[config.mk]
export PLATFORM = ihp-sg13g2
export DESIGN_NAME = sram_1r1w_ctrl_flat
export DESIGN_NICKNAME = d
export VERILOG_FILES = /design/src/rtl/sram_1r1w_ctrl_pkg.sv /design/src/rtl/sram_1r1w_ctrl_if.sv /design/src/rtl/sram_1r1w_ctrl_rdata_buf.sv /design/src/rtl/sram_1r1w_ctrl.sv /design/src/flat_wrapper.sv
export SDC_FILE = /design/constraint.sdc
export NUM_CORES = 1
export LEC_CHECK = 0
export BUFFER_PORTS_ARGS = -buffer_cell sg13g2_buf_4
export CAP_MARGIN = 40
export CORE_AREA = 18 18 133 249
export CTS_CLUSTER_DIAMETER = 120
export DETAILED_ROUTE_END_ITERATION = 12
export DIE_AREA = 0 0 151 267
export GPL_TIMING_DRIVEN = 0
export PLACE_DENSITY = 0.88
export SLEW_MARGIN = 20
export SYNTH_ARGS = -nofsm -noshare
export SYNTH_HDL_FRONTEND = slang
export SYNTH_SLANG_ARGS = --single-unit
[constraint.sdc]
create_clock -name clk -period 6.5 [get_ports clk]
set_input_delay 1.95 -clock clk [delete_from_list [all_inputs] [get_ports clk]]
set_output_delay 1.95 -clock clk [all_outputs]
set_load 0.02 [all_outputs]
[src/rtl/sram_1r1w_ctrl_pkg.sv]
// Shared types and widths for the 1R1W SRAM front-end controller.
// Holds the controller state type and an address-compare helper.
package sram_ctrl_pkg;

    typedef enum logic {
        INIT = 1'b0,
        RUN  = 1'b1
    } ctrl_state_e;

    localparam int DATA_W     = 64;
    localparam int ADDR_W     = 9;
    localparam int MASK_W     = DATA_W / 8;
    localparam int DEPTH      = 1 << ADDR_W;
    localparam int ADDR_MAX_W = 32;

    function automatic logic addr_hit(
        input logic [ADDR_MAX_W-1:0] a,
        input logic [ADDR_MAX_W-1:0] b
    );
        return a == b;
    endfunction

endpackage

[src/rtl/sram_1r1w_ctrl_if.sv]
// Client-side bundle: two write requesters, one read requester
// and the read-data return channel.
interface sram_1r1w_ctrl_if #(
    parameter int AW = sram_ctrl_pkg::ADDR_W,
    parameter int DW = sram_ctrl_pkg::DATA_W,
    parameter int MW = sram_ctrl_pkg::MASK_W
);
    logic          wa_valid;
    logic          wa_ready;
    logic [AW-1:0] wa_addr;
    logic [DW-1:0] wa_data;
    logic [MW-1:0] wa_mask;
    logic          wb_valid;
    logic          wb_ready;
    logic [AW-1:0] wb_addr;
    logic [DW-1:0] wb_data;
    logic [MW-1:0] wb_mask;
    logic          rd_valid;
    logic          rd_ready;
    logic [AW-1:0] rd_addr;
    logic          rd_rvalid;
    logic          rd_rready;
    logic [DW-1:0] rd_rdata;

    modport master (
        output wa_valid, wa_addr, wa_data, wa_mask,
        output wb_valid, wb_addr, wb_data, wb_mask,
        output rd_valid, rd_addr, rd_rready,
        input  wa_ready, wb_ready, rd_ready,
        input  rd_rvalid, rd_rdata
    );

    modport slave (
        input  wa_valid, wa_addr, wa_data, wa_mask,
        input  wb_valid, wb_addr, wb_data, wb_mask,
        input  rd_valid, rd_addr, rd_rready,
        output wa_ready, wb_ready, rd_ready,
        output rd_rvalid, rd_rdata
    );
endinterface

[src/rtl/sram_1r1w_ctrl_rdata_buf.sv]
// Two-entry read-data FIFO; head is presented on o_data.
// o_valid is a flop so the downstream valid is glitch-free.
module sram_rdata_buf #(
    parameter int DW = 64
) (
    input  logic          clk,
    input  logic          rst_n,
    input  logic          i_push,
    input  logic [DW-1:0] i_data,
    input  logic          i_pop,
    output logic          o_valid,
    output logic [DW-1:0] o_data,
    output logic [1:0]    o_count
);
    logic [DW-1:0] r_mem [2];
    logic          r_wr_ptr;
    logic          r_rd_ptr;
    logic [1:0]    r_count;
    logic          r_valid;
    logic          w_pop;
    logic [1:0]    w_count_nxt;

    assign w_pop = i_pop & r_valid;

    always_comb begin
        w_count_nxt = r_count;
        unique case ({i_push, w_pop})
            2'b10:   w_count_nxt = r_count + 2'd1;
            2'b01:   w_count_nxt = r_count - 2'd1;
            default: w_count_nxt = r_count;
        endcase
    end

    always_ff @(posedge clk or negedge rst_n) begin
        if (!rst_n) begin
            r_mem[0] <= '0;
            r_mem[1] <= '0;
            r_wr_ptr <= 1'b0;
            r_rd_ptr <= 1'b0;
            r_count  <= 2'd0;
            r_valid  <= 1'b0;
        end else begin
            if (i_push) begin
                r_mem[r_wr_ptr] <= i_data;
                r_wr_ptr        <= ~r_wr_ptr;
            end
            if (w_pop) begin
                r_rd_ptr <= ~r_rd_ptr;
            end
            r_count <= w_count_nxt;
            r_valid <= (w_count_nxt != 2'd0);
        end
    end

    assign o_valid = r_valid;
    assign o_data  = r_mem[r_rd_ptr];
    assign o_count = r_count;
endmodule

[src/rtl/sram_1r1w_ctrl.sv]
// Front-end for a 1R1W SRAM macro: zero-fill after reset, round-robin
// write arbitration, same-address read stall and buffered read return.
module sram_1r1w_ctrl
    import sram_ctrl_pkg::*;
#(
    parameter int DATA_WIDTH = DATA_W,
    parameter int ADDR_WIDTH = ADDR_W,
    parameter int NUM_WMASKS = DATA_WIDTH / 8,
    parameter bit INIT_ZERO  = 1'b1
) (
    input  logic                  clk,
    input  logic                  rst_n,
    sram_1r1w_ctrl_if.slave       bus,
    output logic                  init_done,
    output logic                  csb0,
    output logic [ADDR_WIDTH-1:0] addr0,
    output logic [NUM_WMASKS-1:0] wmask0,
    output logic [DATA_WIDTH-1:0] din0,
    output logic                  csb1,
    output logic [ADDR_WIDTH-1:0] addr1,
    input  logic [DATA_WIDTH-1:0] dout1
);
    localparam logic [ADDR_WIDTH-1:0] LAST_ADDR = '1;

    ctrl_state_e           r_state;
    ctrl_state_e           w_state_nxt;
    logic [ADDR_WIDTH-1:0] r_init_cnt;
    logic                  r_last_b;
    logic                  r_inflight;
    logic                  w_run;
    logic                  w_init_wr;
    logic                  w_gnt_a;
    logic                  w_gnt_b;
    logic                  w_gnt;
    logic                  w_hazard;
    logic                  w_rd_acc;
    logic [ADDR_WIDTH-1:0] w_waddr;
    logic [DATA_WIDTH-1:0] w_wdata;
    logic [NUM_WMASKS-1:0] w_wmask;
    logic [1:0]            w_count;
    logic [1:0]            w_occ;
    logic                  w_rvalid;
    logic [DATA_WIDTH-1:0] w_rdata;

    always_ff @(posedge clk or negedge rst_n) begin
        if (!rst_n) r_state <= INIT;
        else        r_state <= w_state_nxt;
    end

    // rst_n gates the fill write so the macro port idles during reset
    always_comb begin
        w_state_nxt = r_state;
        w_init_wr   = 1'b0;
        unique case (r_state)
            INIT: begin
                w_init_wr = INIT_ZERO & rst_n;
                if (!INIT_ZERO || r_init_cnt == LAST_ADDR)
                    w_state_nxt = RUN;
            end
            RUN: w_state_nxt = RUN;
        endcase
    end

    always_ff @(posedge clk or negedge rst_n) begin
        if (!rst_n)
            r_init_cnt <= '0;
        else if (r_state == INIT)
            r_init_cnt <= r_init_cnt + ADDR_WIDTH'(1);
    end

    assign w_run   = (r_state == RUN);
    assign w_gnt_a = w_run & bus.wa_valid & (~bus.wb_valid | r_last_b);
    assign w_gnt_b = w_run & bus.wb_valid & (~bus.wa_valid | ~r_last_b);
    assign w_gnt   = w_gnt_a | w_gnt_b;

    always_ff @(posedge clk or negedge rst_n) begin
        if (!rst_n)       r_last_b <= 1'b1;
        else if (w_gnt_a) r_last_b <= 1'b0;
        else if (w_gnt_b) r_last_b <= 1'b1;
    end

    always_comb begin
        w_waddr = '0;
        w_wdata = '0;
        w_wmask = '0;
        unique case (1'b1)
            w_init_wr: begin
                w_waddr = r_init_cnt;
                w_wmask = '1;
            end
            w_gnt_a: begin
                w_waddr = bus.wa_addr;
                w_wdata = bus.wa_data;
                w_wmask = bus.wa_mask;
            end
            w_gnt_b: begin
                w_waddr = bus.wb_addr;
                w_wdata = bus.wb_data;
                w_wmask = bus.wb_mask;
            end
            default: ;
        endcase
    end

    assign w_hazard = w_gnt & addr_hit(ADDR_MAX_W'(w_waddr),
                                       ADDR_MAX_W'(bus.rd_addr));
    assign w_occ    = w_count + {1'b0, r_inflight};

    assign bus.wa_ready = w_gnt_a;
    assign bus.wb_ready = w_gnt_b;
    assign bus.rd_ready = w_run & (w_occ < 2'd2) & ~w_hazard;
    assign w_rd_acc     = bus.rd_valid & bus.rd_ready;

    assign csb0   = ~(w_init_wr | w_gnt);
    assign addr0  = w_waddr;
    assign wmask0 = w_wmask;
    assign din0   = w_wdata;
    assign csb1   = ~w_rd_acc;
    assign addr1  = w_rd_acc ? bus.rd_addr : '0;

    always_ff @(posedge clk or negedge rst_n) begin
        if (!rst_n) r_inflight <= 1'b0;
        else        r_inflight <= w_rd_acc;
    end

    sram_rdata_buf #(
        .DW (DATA_WIDTH)
    ) u_rbuf (
        .clk     (clk),
        .rst_n   (rst_n),
        .i_push  (r_inflight),
        .i_data  (dout1),
        .i_pop   (bus.rd_rready),
        .o_valid (w_rvalid),
        .o_data  (w_rdata),
        .o_count (w_count)
    );

    assign bus.rd_rvalid = w_rvalid;
    assign bus.rd_rdata  = w_rdata;
    assign init_done     = w_run;
endmodule

[src/flat_wrapper.sv]
// flat-port wrapper written by rule: the top's interface ports become plain ports
module sram_1r1w_ctrl_flat import sram_ctrl_pkg::*;
#(
    parameter int DATA_WIDTH = DATA_W,
    parameter int ADDR_WIDTH = ADDR_W,
    parameter int NUM_WMASKS = DATA_WIDTH / 8,
    parameter bit INIT_ZERO  = 1'b1
)
  (clk, rst_n, init_done, csb0, addr0, wmask0, din0, csb1, addr1, dout1, bus_wa_valid, bus_wa_addr, bus_wa_data, bus_wa_mask, bus_wb_valid, bus_wb_addr, bus_wb_data, bus_wb_mask, bus_rd_valid, bus_rd_addr, bus_rd_rready, bus_wa_ready, bus_wb_ready, bus_rd_ready, bus_rd_rvalid, bus_rd_rdata);
  sram_1r1w_ctrl_if bus_i ();
  input  logic clk;
  input  logic rst_n;
  output logic init_done;
  output logic csb0;
  output logic [ADDR_WIDTH-1:0] addr0;
  output logic [NUM_WMASKS-1:0] wmask0;
  output logic [DATA_WIDTH-1:0] din0;
  output logic csb1;
  output logic [ADDR_WIDTH-1:0] addr1;
  input  logic [DATA_WIDTH-1:0] dout1;
  input wire logic [$bits(bus_i.wa_valid)-1:0] bus_wa_valid;
  input wire logic [$bits(bus_i.wa_addr)-1:0] bus_wa_addr;
  input wire logic [$bits(bus_i.wa_data)-1:0] bus_wa_data;
  input wire logic [$bits(bus_i.wa_mask)-1:0] bus_wa_mask;
  input wire logic [$bits(bus_i.wb_valid)-1:0] bus_wb_valid;
  input wire logic [$bits(bus_i.wb_addr)-1:0] bus_wb_addr;
  input wire logic [$bits(bus_i.wb_data)-1:0] bus_wb_data;
  input wire logic [$bits(bus_i.wb_mask)-1:0] bus_wb_mask;
  input wire logic [$bits(bus_i.rd_valid)-1:0] bus_rd_valid;
  input wire logic [$bits(bus_i.rd_addr)-1:0] bus_rd_addr;
  input wire logic [$bits(bus_i.rd_rready)-1:0] bus_rd_rready;
  output wire logic [$bits(bus_i.wa_ready)-1:0] bus_wa_ready;
  output wire logic [$bits(bus_i.wb_ready)-1:0] bus_wb_ready;
  output wire logic [$bits(bus_i.rd_ready)-1:0] bus_rd_ready;
  output wire logic [$bits(bus_i.rd_rvalid)-1:0] bus_rd_rvalid;
  output wire logic [$bits(bus_i.rd_rdata)-1:0] bus_rd_rdata;
  assign bus_i.wa_valid = bus_wa_valid;
  assign bus_i.wa_addr = bus_wa_addr;
  assign bus_i.wa_data = bus_wa_data;
  assign bus_i.wa_mask = bus_wa_mask;
  assign bus_i.wb_valid = bus_wb_valid;
  assign bus_i.wb_addr = bus_wb_addr;
  assign bus_i.wb_data = bus_wb_data;
  assign bus_i.wb_mask = bus_wb_mask;
  assign bus_i.rd_valid = bus_rd_valid;
  assign bus_i.rd_addr = bus_rd_addr;
  assign bus_i.rd_rready = bus_rd_rready;
  assign bus_wa_ready = bus_i.wa_ready;
  assign bus_wb_ready = bus_i.wb_ready;
  assign bus_rd_ready = bus_i.rd_ready;
  assign bus_rd_rvalid = bus_i.rd_rvalid;
  assign bus_rd_rdata = bus_i.rd_rdata;
  sram_1r1w_ctrl #(.DATA_WIDTH(DATA_WIDTH), .ADDR_WIDTH(ADDR_WIDTH), .NUM_WMASKS(NUM_WMASKS), .INIT_ZERO(INIT_ZERO)) u_core (.clk(clk), .rst_n(rst_n), .bus(bus_i), .init_done(init_done), .csb0(csb0), .addr0(addr0), .wmask0(wmask0), .din0(din0), .csb1(csb1), .addr1(addr1), .dout1(dout1));
endmodule
==> results of run 1 <==
## area by class of cell
| type | instances | area, sq um |
|---|---|---|
| clock buffers | 41 | 1140 |
| plain buffers | 45 | 377 |
| clock inverters | 15 | 81.6 |
| multi-input cells | 361 | 5390 |
| inverters | 83 | 452 |
| fillers | 865 | 5140 |
| flip-flops and latches | 145 | 7100 |
| repair buffers | 471 | 6330 |
## logic make-up (layout without fill, tap and decap cells)
family / Yosys count / in the layout / synth area share, %
buf+inv: 128 / 655 / 6.23
mux: 193 / 193 / 26.3
simple gates: 58 / 58 / 4.26
xor+xnor: 24 / 24 / 2.62
compound gates: 86 / 86 / 7.27
flops: 145 / 145 / 53.3
## per-layer routing
layer | wire length, um | vias to the layer above | part of all wire (%) | GRT usage, %
Metal5 | 41 | - | 0.087 | 0
Metal4 | 3420 | 4 | 7.3 | 1.86
Metal3 | 19900 | 325 | 42 | 22.5
Metal2 | 23700 | 3495 | 50 | 39.3
Metal1 | - | 3390 | - | -
## worst paths after layout
path                       cells past startpoint                       to  slack (ns)                    from
max reg2reg                                   11        u_core.r_inflight        4.42        u_core.init_done
min reg2reg                                    1   u_core.u_rbuf.r_wr_ptr        0.28  u_core.u_rbuf.r_wr_ptr
min                                            1   u_core.u_rbuf.r_wr_ptr        0.28  u_core.u_rbuf.r_wr_ptr
max in group asynchronous                      6  u_core.u_rbuf.r_mem[76]        3.57                   rst_n
min in group asynchronous                      3  u_core.u_rbuf.r_mem[57]        2.21                   rst_n
max                                           16                 addr1[7]        0.22                   rst_n
## stage by stage
step / hold WS, ns / area, sq um
floorplan: 0.259 / 13300
global placement: 0.271 / 19100
detailed placement: 0.277 / 19700
CTS: 0.286 / 20900
global route: 0.298 / 20900
finish: 0.281 / 20900
## power groups by stage
stage          combinational, mW  clock [mW]  sequential [mW]
2_1_floorplan              0.262           0             1.25
3_3_place_gp               0.539           0             1.25
3_5_place_dp               0.558           0             1.25
4_1_cts                    0.569       0.842             1.24
5_1_grt                    0.595       0.881             1.24
6_report                   0.569       0.843             1.24
## repair_timing
| action | 4_1_cts | 5_1_grt |
|---|---|---|
| setup endpoints to repair | 0 | 7 |
| gates resized for setup | 0 | 2 |
| endpoints found under the hold margin | 0 | 0 |
| setup buffers | 0 | 0 |
## cell usage after synthesis
cell	n	area share (%)
nor2_2	1	0.082
dfrbpq_1	145	53
nand2_1	19	1.0
or2_1	3	0.20
buf_4	2	0.22
and2_1	9	0.61
a221oi_1	8	0.87
nor4_2	1	0.16
buf_1	39	2.1
nand4_1	3	0.25
nand2_2	1	0.082
o21ai_1	2	0.14
nand3_1	2	0.14
xnor2_1	18	2.0
a22oi_1	73	5.9
nor3_2	8	0.98
a21o_1	1	0.095
mux2_1	193	26
a21oi_2	2	0.22
nor3_1	3	0.20
inv_1	83	3.4
buf_8	2	0.35
nor2_1	2	0.11
nor2b_1	3	0.20
xor2_1	6	0.65
buf_2	2	0.14
nand2b_1	3	0.20
## flip-flops by register name, summed over array words and instances (netlist names)
name / flops
u_core.init_done: 1
u_core.r_last_b: 1
u_core.u_rbuf.r_mem: 128
u_core.r_init_cnt: 9
u_core.u_rbuf.o_count: 2
u_core.u_rbuf.r_rd_ptr: 1
u_core.u_rbuf.o_valid: 1
u_core.r_inflight: 1
u_core.u_rbuf.r_wr_ptr: 1
==> key figures, run 1 <==
Run status
  – Status: completed

Route
  – Via count: 7214
  – DRT Pass-1 Iters: 5
  – Routed WL: 47100 um
  – DRC Markers: 0
  – Drt initial violations: 516
  – Vias per std cell: 6.21
  – Post-route ant nets: 0
  – Average wire per standard cell: 40.6 um

Power
  – Int Power: 2.10 mW
  – Final Power: 2.65 mW
  – VDD IR max: 1720 uV
  – Switch share: 20.8%
  – Logic pwr share: 21.4%
  – Sw Pwr: 550 uW
  – Pwr dens: 127 nW/um^2
  – Lkg Pwr: 567 nW
  – Power share of the clock group: 31.8%
  – Share of total power in sequential cells: 46.8%

Die
  – I/O pin cnt: 402
  – Initial cell density of the core: 51.2%
  – Row Count: 60
  – Tap cell count: 0
  – Chip width: 151 um
  – Core footprint: 26000 sq um
  – Die height: 267 um
  – Die Area: 40300 sq um

Logic synthesis
  – Yosys cell types: 27
  – Mapped Nets: 875
  – Cells after Synth: 634
  – Sequential share of the synthesized area: 53.3%
  – Yosys warning count: 1
  – Syn Area/Cell: 21.0 sq um
  – Seq cells post-synth: 145
  – Mapped cell area: 13300 sq um

Cells and area
  – Area delta synth->final: 56.7%
  – Nets: 1389
  – Share of post-route cells with drive strength above 1: 39.9%
  – Commonest non-fill, non-tap cell in the layout: buf_4
  – Ant. Diodes: 0
  – Most frequent cells in the layout: 403 x buf_4, 193 x mux2_1, 145 x dfrbpq_1
  – Fin cells: 1161
  – Final Util: 80.2%

STA
  – Worst slew pin tran: 0.398 ns
  – Final setup viols: 0
  – RSZ-0062 raised after global routing: no
  – Setup TNS: 0 ns
  – Max Slew Vio Count: 0
  – Max Fclk: 0.159 GHz
  – Final WS setup: 0.216 ns
  – Max-fanout violation count: 0
  – Final hold vios: 0
  – Slew headroom: 84.1%
  – Tcrit/Tclk final: 96.7%
  – Post-layout minimum cycle time: 6.28 ns
  – Worst Skew: 0.00604 ns

Critical path
  – Crit-path cells: buf_4 -> buf_1 -> buf_1 -> buf_1 -> buf_2 -> nor2b_1 -> buf_4 -> and2_1 -> a221oi_1 -> xnor2_1 -> nand4_1 -> nor4_2 -> buf_8 -> buf_2 -> nor3_2 -> buf_4
  – Worst EP arrival: 4.33 ns
  – Slowest stage cell, crit path: a221oi_1
  – Worst EP required: 4.55 ns
  – Max FO, Critical Path: 8
  – CP max stage delay: 0.26 ns
  – WP buf/inv: 9
  – CP delay by family, top: buffers and inverters
  – Nature of the critical path endpoint: output pin
  – Critical Path Source Type: input port
  – WS Path Type: input port to output pin

CTS
  – Bufs on Longest Clock Path: 3
  – Skew-Pair Late Insertion Delay: 0.30 ns
  – H-Tree Depth: 5
  – Clock slew at reported path FFs: 0.02 ns
  – Clock Sinks: 145
  – Cts hold-fix bufs: 0
  – Num CTS Buffers: 41
  – Root buf cell: buf_8
  – CTS tree: done

GRT
  – Gr usage total: 15.5%
  – Grt ovf: 0
  – Vias in the first global route: 7330
  – Maximum number of pins on one net before global-route repair: 9
  – First-pass GRT wire length: 66100 um
  – Initial antenna violation count: 0

Place
  – Pre-CTS WS: 0.0723 ns
  – Dpl cells: 1105
  – DPL Wire Length: 38300 um
  – IO buf count: 401
  – GPL Wtd Cong: 0.722

Run
  – Max Cap Violations: 0

Hold path
  – HP Class: flip-flop to flip-flop
Power figures use the tool's default switching activity.
==> run 2: changes to the inputs <==
--- a/config.mk
+++ b/config.mk
@@ -6,13 +6,14 @@
 export NUM_CORES = 1
 export LEC_CHECK = 0
 export BUFFER_PORTS_ARGS = -buffer_cell sg13g2_buf_4
-export CAP_MARGIN = 40
-export CORE_AREA = 18 18 133 249
+export CAP_MARGIN = 30
+export CORE_AREA = 18 18 132 247
+export CTS_BUF_LIST = sg13g2_buf_4
 export CTS_CLUSTER_DIAMETER = 120
 export DETAILED_ROUTE_END_ITERATION = 12
-export DIE_AREA = 0 0 151 267
+export DIE_AREA = 0 0 150 265
 export GPL_TIMING_DRIVEN = 0
-export PLACE_DENSITY = 0.88
+export PLACE_DENSITY = 0.89
 export SLEW_MARGIN = 20
 export SYNTH_ARGS = -nofsm -noshare
 export SYNTH_HDL_FRONTEND = slang
==> run 2 against run 1 <==
  * Setup slack gained 0.12 ns
  * Sequential share of layout area grew 0.94 points
  * Clock skew grew 0.00065 ns
  * Clock-buffer cell count is the same
  * Routed wire length shrank 6.7%
  * First-iteration DRC count shrank 29%
  * Highest routed layer is now Metal4
  * Critical path type unchanged
  * Non-clock buffer count shrank 2
  * Maximum frequency grew 1.9%
  * Critical endpoint is now addr1[4]
==> key figures, run 2 (synthesis gave the netlist of run 1 again) <==
Die
  – Chip width: 150 um
  – Core footprint: 25800 sq um
  – Die Area: 39800 sq um
  – Die height: 265 um
  – I/O pin cnt: 402
  – Tap cell count: 0
  – Row Count: 60
  – Initial cell density of the core: 51.6%

Route
  – Uppermost layer routed: Metal4
  – Routed WL: 43900 um
  – Drt initial violations: 368
  – DRT Pass-1 Iters: 4
  – DRT Metal2 WL: 21800 um
  – Via count: 6758
  – Vias per std cell: 5.83
  – Post-route ant nets: 0
  – Routed wl Metal4: 2840 um
  – Metal3 wire length: 19300 um
  – Average wire per standard cell: 37.9 um
  – DRC Markers: 0

Cells and area
  – Max FFs per register: 128
  – Biggest register: u_core.u_rbuf.r_mem
  – Ant. Diodes: 0
  – Area delta synth->final: 52.5%
  – Most frequent cells in the layout: 444 x buf_4, 193 x mux2_1, 145 x dfrbpq_1
  – Commonest non-fill, non-tap cell in the layout: buf_4
  – Share of post-route cells with drive strength above 1: 40.0%
  – Fill cells: 948
  – Nets: 1387

Critical path
  – Worst setup startpoint: rst_n
  – Max FO, Critical Path: 8
  – WS Path Type: input port to output pin
  – Worst EP required: 4.55 ns
  – Worst r2r src: u_core.init_done
  – Worst EP arrival: 4.22 ns
  – Critical Path Source Type: input port
  – Nature of the critical path endpoint: output pin

Power
  – VDD IR max: 1800 uV
  – Pwr dens: 111 nW/um^2
  – Lkg Pwr: 554 nW

CTS
  – Root buf cell: buf_4
  – Bufs on Longest Clock Path: 3
  – CTS tree: done
  – Skew-Pair Late Insertion Delay: 0.35 ns
  – Clock Sinks: 145
  – Cts hold-fix bufs: 0
  – H-Tree Depth: 5
  – Num CTS Buffers: 41
  – Clock slew at reported path FFs: 0.04 ns

GRT
  – Grt ovf: 0
  – Vias in the first global route: 7155
  – Gr usage total: 14.7%
  – First-pass GRT wire length: 61400 um
  – Initial antenna violation count: 0
  – Maximum number of pins on one net before global-route repair: 9

Run
  – Max Cap Violations: 0

STA
  – Worst slew pin tran: 0.305 ns
  – Max Slew Vio Count: 0
  – Setup TNS: 0 ns
  – Max-fanout violation count: 0
  – RSZ-0062 raised after global routing: no
  – Slew headroom: 87.8%
  – Final setup viols: 0
  – Hold WS: 0.294 ns
  – Max Fclk: 0.162 GHz
  – Post-layout minimum cycle time: 6.17 ns
  – Worst Skew: 0.00668 ns
  – Final hold vios: 0
  – Tcrit/Tclk final: 94.8%

Run status
  – Status: completed

Hold path
  – HP Class: flip-flop to flip-flop
  – Hold wc startpoint: u_core.r_init_cnt[8]

Place
  – GPL Wtd Cong: 0.718
  – DPL Wire Length: 37500 um
  – IO buf count: 401
run 2: layout make-up:
| class | count | area, sq um | area share, % |
|---|---|---|---|
| Timing Repair Buffer | 469 | 6320 | 31.1 |
| Sequential cell | 145 | 7100 | 35.0 |
| Clock inverter | 15 | 81.6 | 0.402 |
| Inverter | 83 | 452 | 2.22 |
| Clock buffer | 41 | 595 | 2.93 |
| Buffer | 45 | 377 | 1.86 |
| Multi-Input combinational cell | 361 | 5390 | 26.5 |
run 2: repair_timing:
item / in CTS / in global routing
gates resized for setup: 0 / 3
setup endpoints to repair: 0 / 7
endpoints found under the hold margin: 0 / 0
setup buffers: 0 / 0
run 2: per-stage QoR:
step                worst slack [ns]  area [sq um]  utilization, %  instances  total power [mW]
finish                         0.335         20300            78.7       1159              2.26
global route                  0.0946         20300            78.7       1159              2.33
CTS                           0.0284         20300            78.7       1159              2.26
detailed placement            0.0555         19600            76.1       1103              1.81
global placement               0.392         19100            74.2       1035              1.79
floorplan                       1.57         13300               -        634              1.51
run 2: path summary, 6_finish.rpt:
kind | end | slack, ns | depth (start not counted)
worst max-delay path | addr1[4] | 0.33 | 16
min in group asynchronous | u_core.u_rbuf.r_mem[87] | 2.18 | 3
worst min register to register | u_core.r_init_cnt[8] | 0.29 | 1
worst max register to register | u_core.r_inflight | 4.54 | 11
worst min-delay path | u_core.r_init_cnt[8] | 0.29 | 1
max in group asynchronous | u_core.u_rbuf.r_mem[74] | 3.75 | 5
run 2: power breakdown:
group	switching, mW	total, mW	internal, mW
registers	0.0119	1.24	1.22
logic	0.249	0.564	0.315
clock network	0.225	0.463	0.238
run 2: metal layers:
| layer | vias up | track usage (%) |
|---|---|---|
| Metal5 | - | 0 |
| Metal4 | 0 | 1.95 |
| Metal3 | 228 | 22.1 |
| Metal2 | 3158 | 36.4 |
| Metal1 | 3372 | - |
run 2: critical path: stages:
cell and delay, ns:
buf_4 0.06, buf_1 0.16, buf_1 0.21, buf_2 0.19, buf_2 0.17, nor2b_1 0.13
buf_4 0.13, and2_1 0.10, a221oi_1 0.06, xnor2_1 0.10, nand4_1 0.20, nor4_2 0.26
buf_8 0.15, buf_2 0.16, nor3_2 0.07, buf_4 0.10
==> run 3: changes to the inputs <==
--- a/config.mk
+++ b/config.mk
@@ -12,7 +12,6 @@
 export CTS_CLUSTER_DIAMETER = 120
 export DETAILED_ROUTE_END_ITERATION = 12
 export DIE_AREA = 0 0 150 265
-export GPL_TIMING_DRIVEN = 0
 export PLACE_DENSITY = 0.89
 export SLEW_MARGIN = 20
 export SYNTH_ARGS = -nofsm -noshare
==> run 3 against run 2 <==
  * Clock-buffer cell count unchanged
  * Cell area decreased by 1.5%
  * Register-to-register slack got worse by 0.40 ns
  * First-iteration DRC count increased by 15%
  * Utilization decreased by 1.2 points
  * Routed wire length decreased by 3.1%
  * Worst hold slack improved by 0.0036 ns
  * Combinational power decreased by 3.5%
  * Critical endpoint is now addr1[0]
==> key figures, run 3 (synthesis gave the netlist of run 1 again) <==
Run status
  – Status: completed

STA
  – Slew headroom: 80.0%
  – Worst Skew: 0.0140 ns
  – Final WS setup: 0.898 ns
  – Final hold vios: 0
  – Max Fclk: 0.179 GHz
  – Max Slew Vio Count: 0
  – RSZ-0062 raised after global routing: no
  – Max-fanout violation count: 0
  – Worst slew pin tran: 0.502 ns
  – Post-layout minimum cycle time: 5.60 ns
  – Setup TNS: 0 ns
  – Final setup viols: 0
  – Tcrit/Tclk final: 86.2%

Place
  – IO buf count: 401
  – GPL Wtd Cong: 0.773
  – Dpl cells: 1069
  – DPL Wire Length: 36300 um
  – Pre-CTS WS: 0.931 ns

Route
  – Average wire per standard cell: 37.8 um
  – DRT Pass-1 Iters: 4
  – Post-route ant nets: 0
  – Via count: 6667
  – Routed WL: 42600 um
  – Vias per std cell: 5.93
  – Drt initial violations: 424
  – DRC Markers: 0

Critical path
  – Max FO, Critical Path: 8
  – Worst setup startpoint: bus_wb_valid
  – FF-to-FF path depth: 7
  – Nature of the critical path endpoint: output pin
  – Crit-path cells: buf_4 -> nand2_1 -> a21oi_2 -> buf_1 -> a221oi_1 -> xnor2_1 -> nand4_1 -> nor4_2 -> buf_1 -> nor3_2 -> buf_4
  – CP max stage delay: 0.30 ns
  – WS Path Type: input port to output pin
  – Worst EP required: 4.55 ns
  – Worst EP arrival: 3.65 ns
  – Worst r2r src: u_core.r_inflight
  – Slowest stage cell, crit path: buf_1
  – Critical Path Source Type: input port

GRT
  – Gr usage total: 14.3%
  – First-pass GRT wire length: 60200 um
  – Initial antenna violation count: 0
  – Maximum number of pins on one net before global-route repair: 9
  – Grt ovf: 0
  – Vias in the first global route: 7111

Cells and area
  – Biggest register: u_core.u_rbuf.r_mem
  – Ant. Diodes: 0
  – Max FFs per register: 128
  – Most frequent cells in the layout: 442 x buf_4, 193 x mux2_1, 145 x dfrbpq_1
  – Nets: 1353
  – Share of post-route cells with drive strength above 1: 40.4%
  – Fin cells: 1125
  – Final Util: 77.6%
  – Commonest non-fill, non-tap cell in the layout: buf_4
  – Area delta synth->final: 50.2%

Die
  – Tap cell count: 0
  – Die height: 265 um
  – I/O pin cnt: 402
  – Chip width: 150 um
  – Row Count: 60
  – Initial cell density of the core: 51.6%
  – Core footprint: 25800 sq um
  – Die Area: 39800 sq um

Power
  – Final Power: 2.25 mW
  – Pwr dens: 112 nW/um^2
  – Lkg Pwr: 564 nW
  – VDD IR max: 1760 uV

Run
  – Max Cap Violations: 0

CTS
  – Clock slew at reported path FFs: 0.04 ns
  – CTS tree: done
  – Clock Sinks: 145
  – Skew-Pair Late Insertion Delay: 0.35 ns
  – Num CTS Buffers: 41
  – Setup bufs post-CTS: 0
  – H-Tree Depth: 5
  – CTS resizes: 0
  – Bufs on Longest Clock Path: 3
  – Root buf cell: buf_4
  – Cts hold-fix bufs: 0

Hold path
  – Hold wc startpoint: u_core.r_init_cnt[5]
  – HP Class: flip-flop to flip-flop
  – Hold Path Stages: 1
==> run 3: changes by cell type in the layout (fill, tap and decap cells not counted) <==
cell   before  now
buf_8       2    0
buf_1     104   79
buf_2       5    0
buf_4     444  442
==> run 3: stage by stage <==
step	hold slack (ns)	instance area, sq um
6_report	0.298	20000
3_5_place_dp	0.289	19300
3_3_place_gp	0.268	19300
2_1_floorplan	0.259	13300
5_1_grt	0.316	20000
4_1_cts	0.300	20000
==> run 3: final cells by class <==
cell class                      instances  area, sq um
Clock buffer                           41          595
Clock inverter                         15         81.6
Fill cell                             973         5790
Inverter                               83          452
Multi-Input combinational cell        361         5390
Sequential cell                       145         7100
Timing Repair Buffer                  480         6390
==> run 3: worst max-delay path, delay by kind of cell <==
family	cells	cell delay (ns)
AOI/OAI and AO/OA	2	0.28
buffers and inverters	4	0.66
and+or+nand+nor	4	0.64
xor gates and xnor gates	1	0.10
==> run 3: power by group <==
part           total (mW)  internal, mW  switching (mW)
Combinational       0.544         0.310           0.234
Sequential           1.24          1.22          0.0168
Clock               0.464         0.238           0.226
==> run 3: path summary, 6_finish.rpt <==
check	end	slack [ns]
min in group asynchronous	u_core.u_rbuf.r_mem[96]	2.03
setup reg to reg	u_core.u_rbuf.r_mem[108]	4.14
hold / removal	u_core.r_init_cnt[5]	0.30
setup / recovery	addr1[0]	0.90
hold reg to reg	u_core.r_init_cnt[5]	0.30
max in group asynchronous	u_core.u_rbuf.r_mem[7]	3.30
==> run 3: layer usage <==
metal	vias to the layer above	track usage [%]	routed length [um]
Metal2	3116	34.8	21000
Metal4	0	2.08	2570
Metal3	236	21.8	19000
Metal1	3315	-	-
Metal5	-	0	0
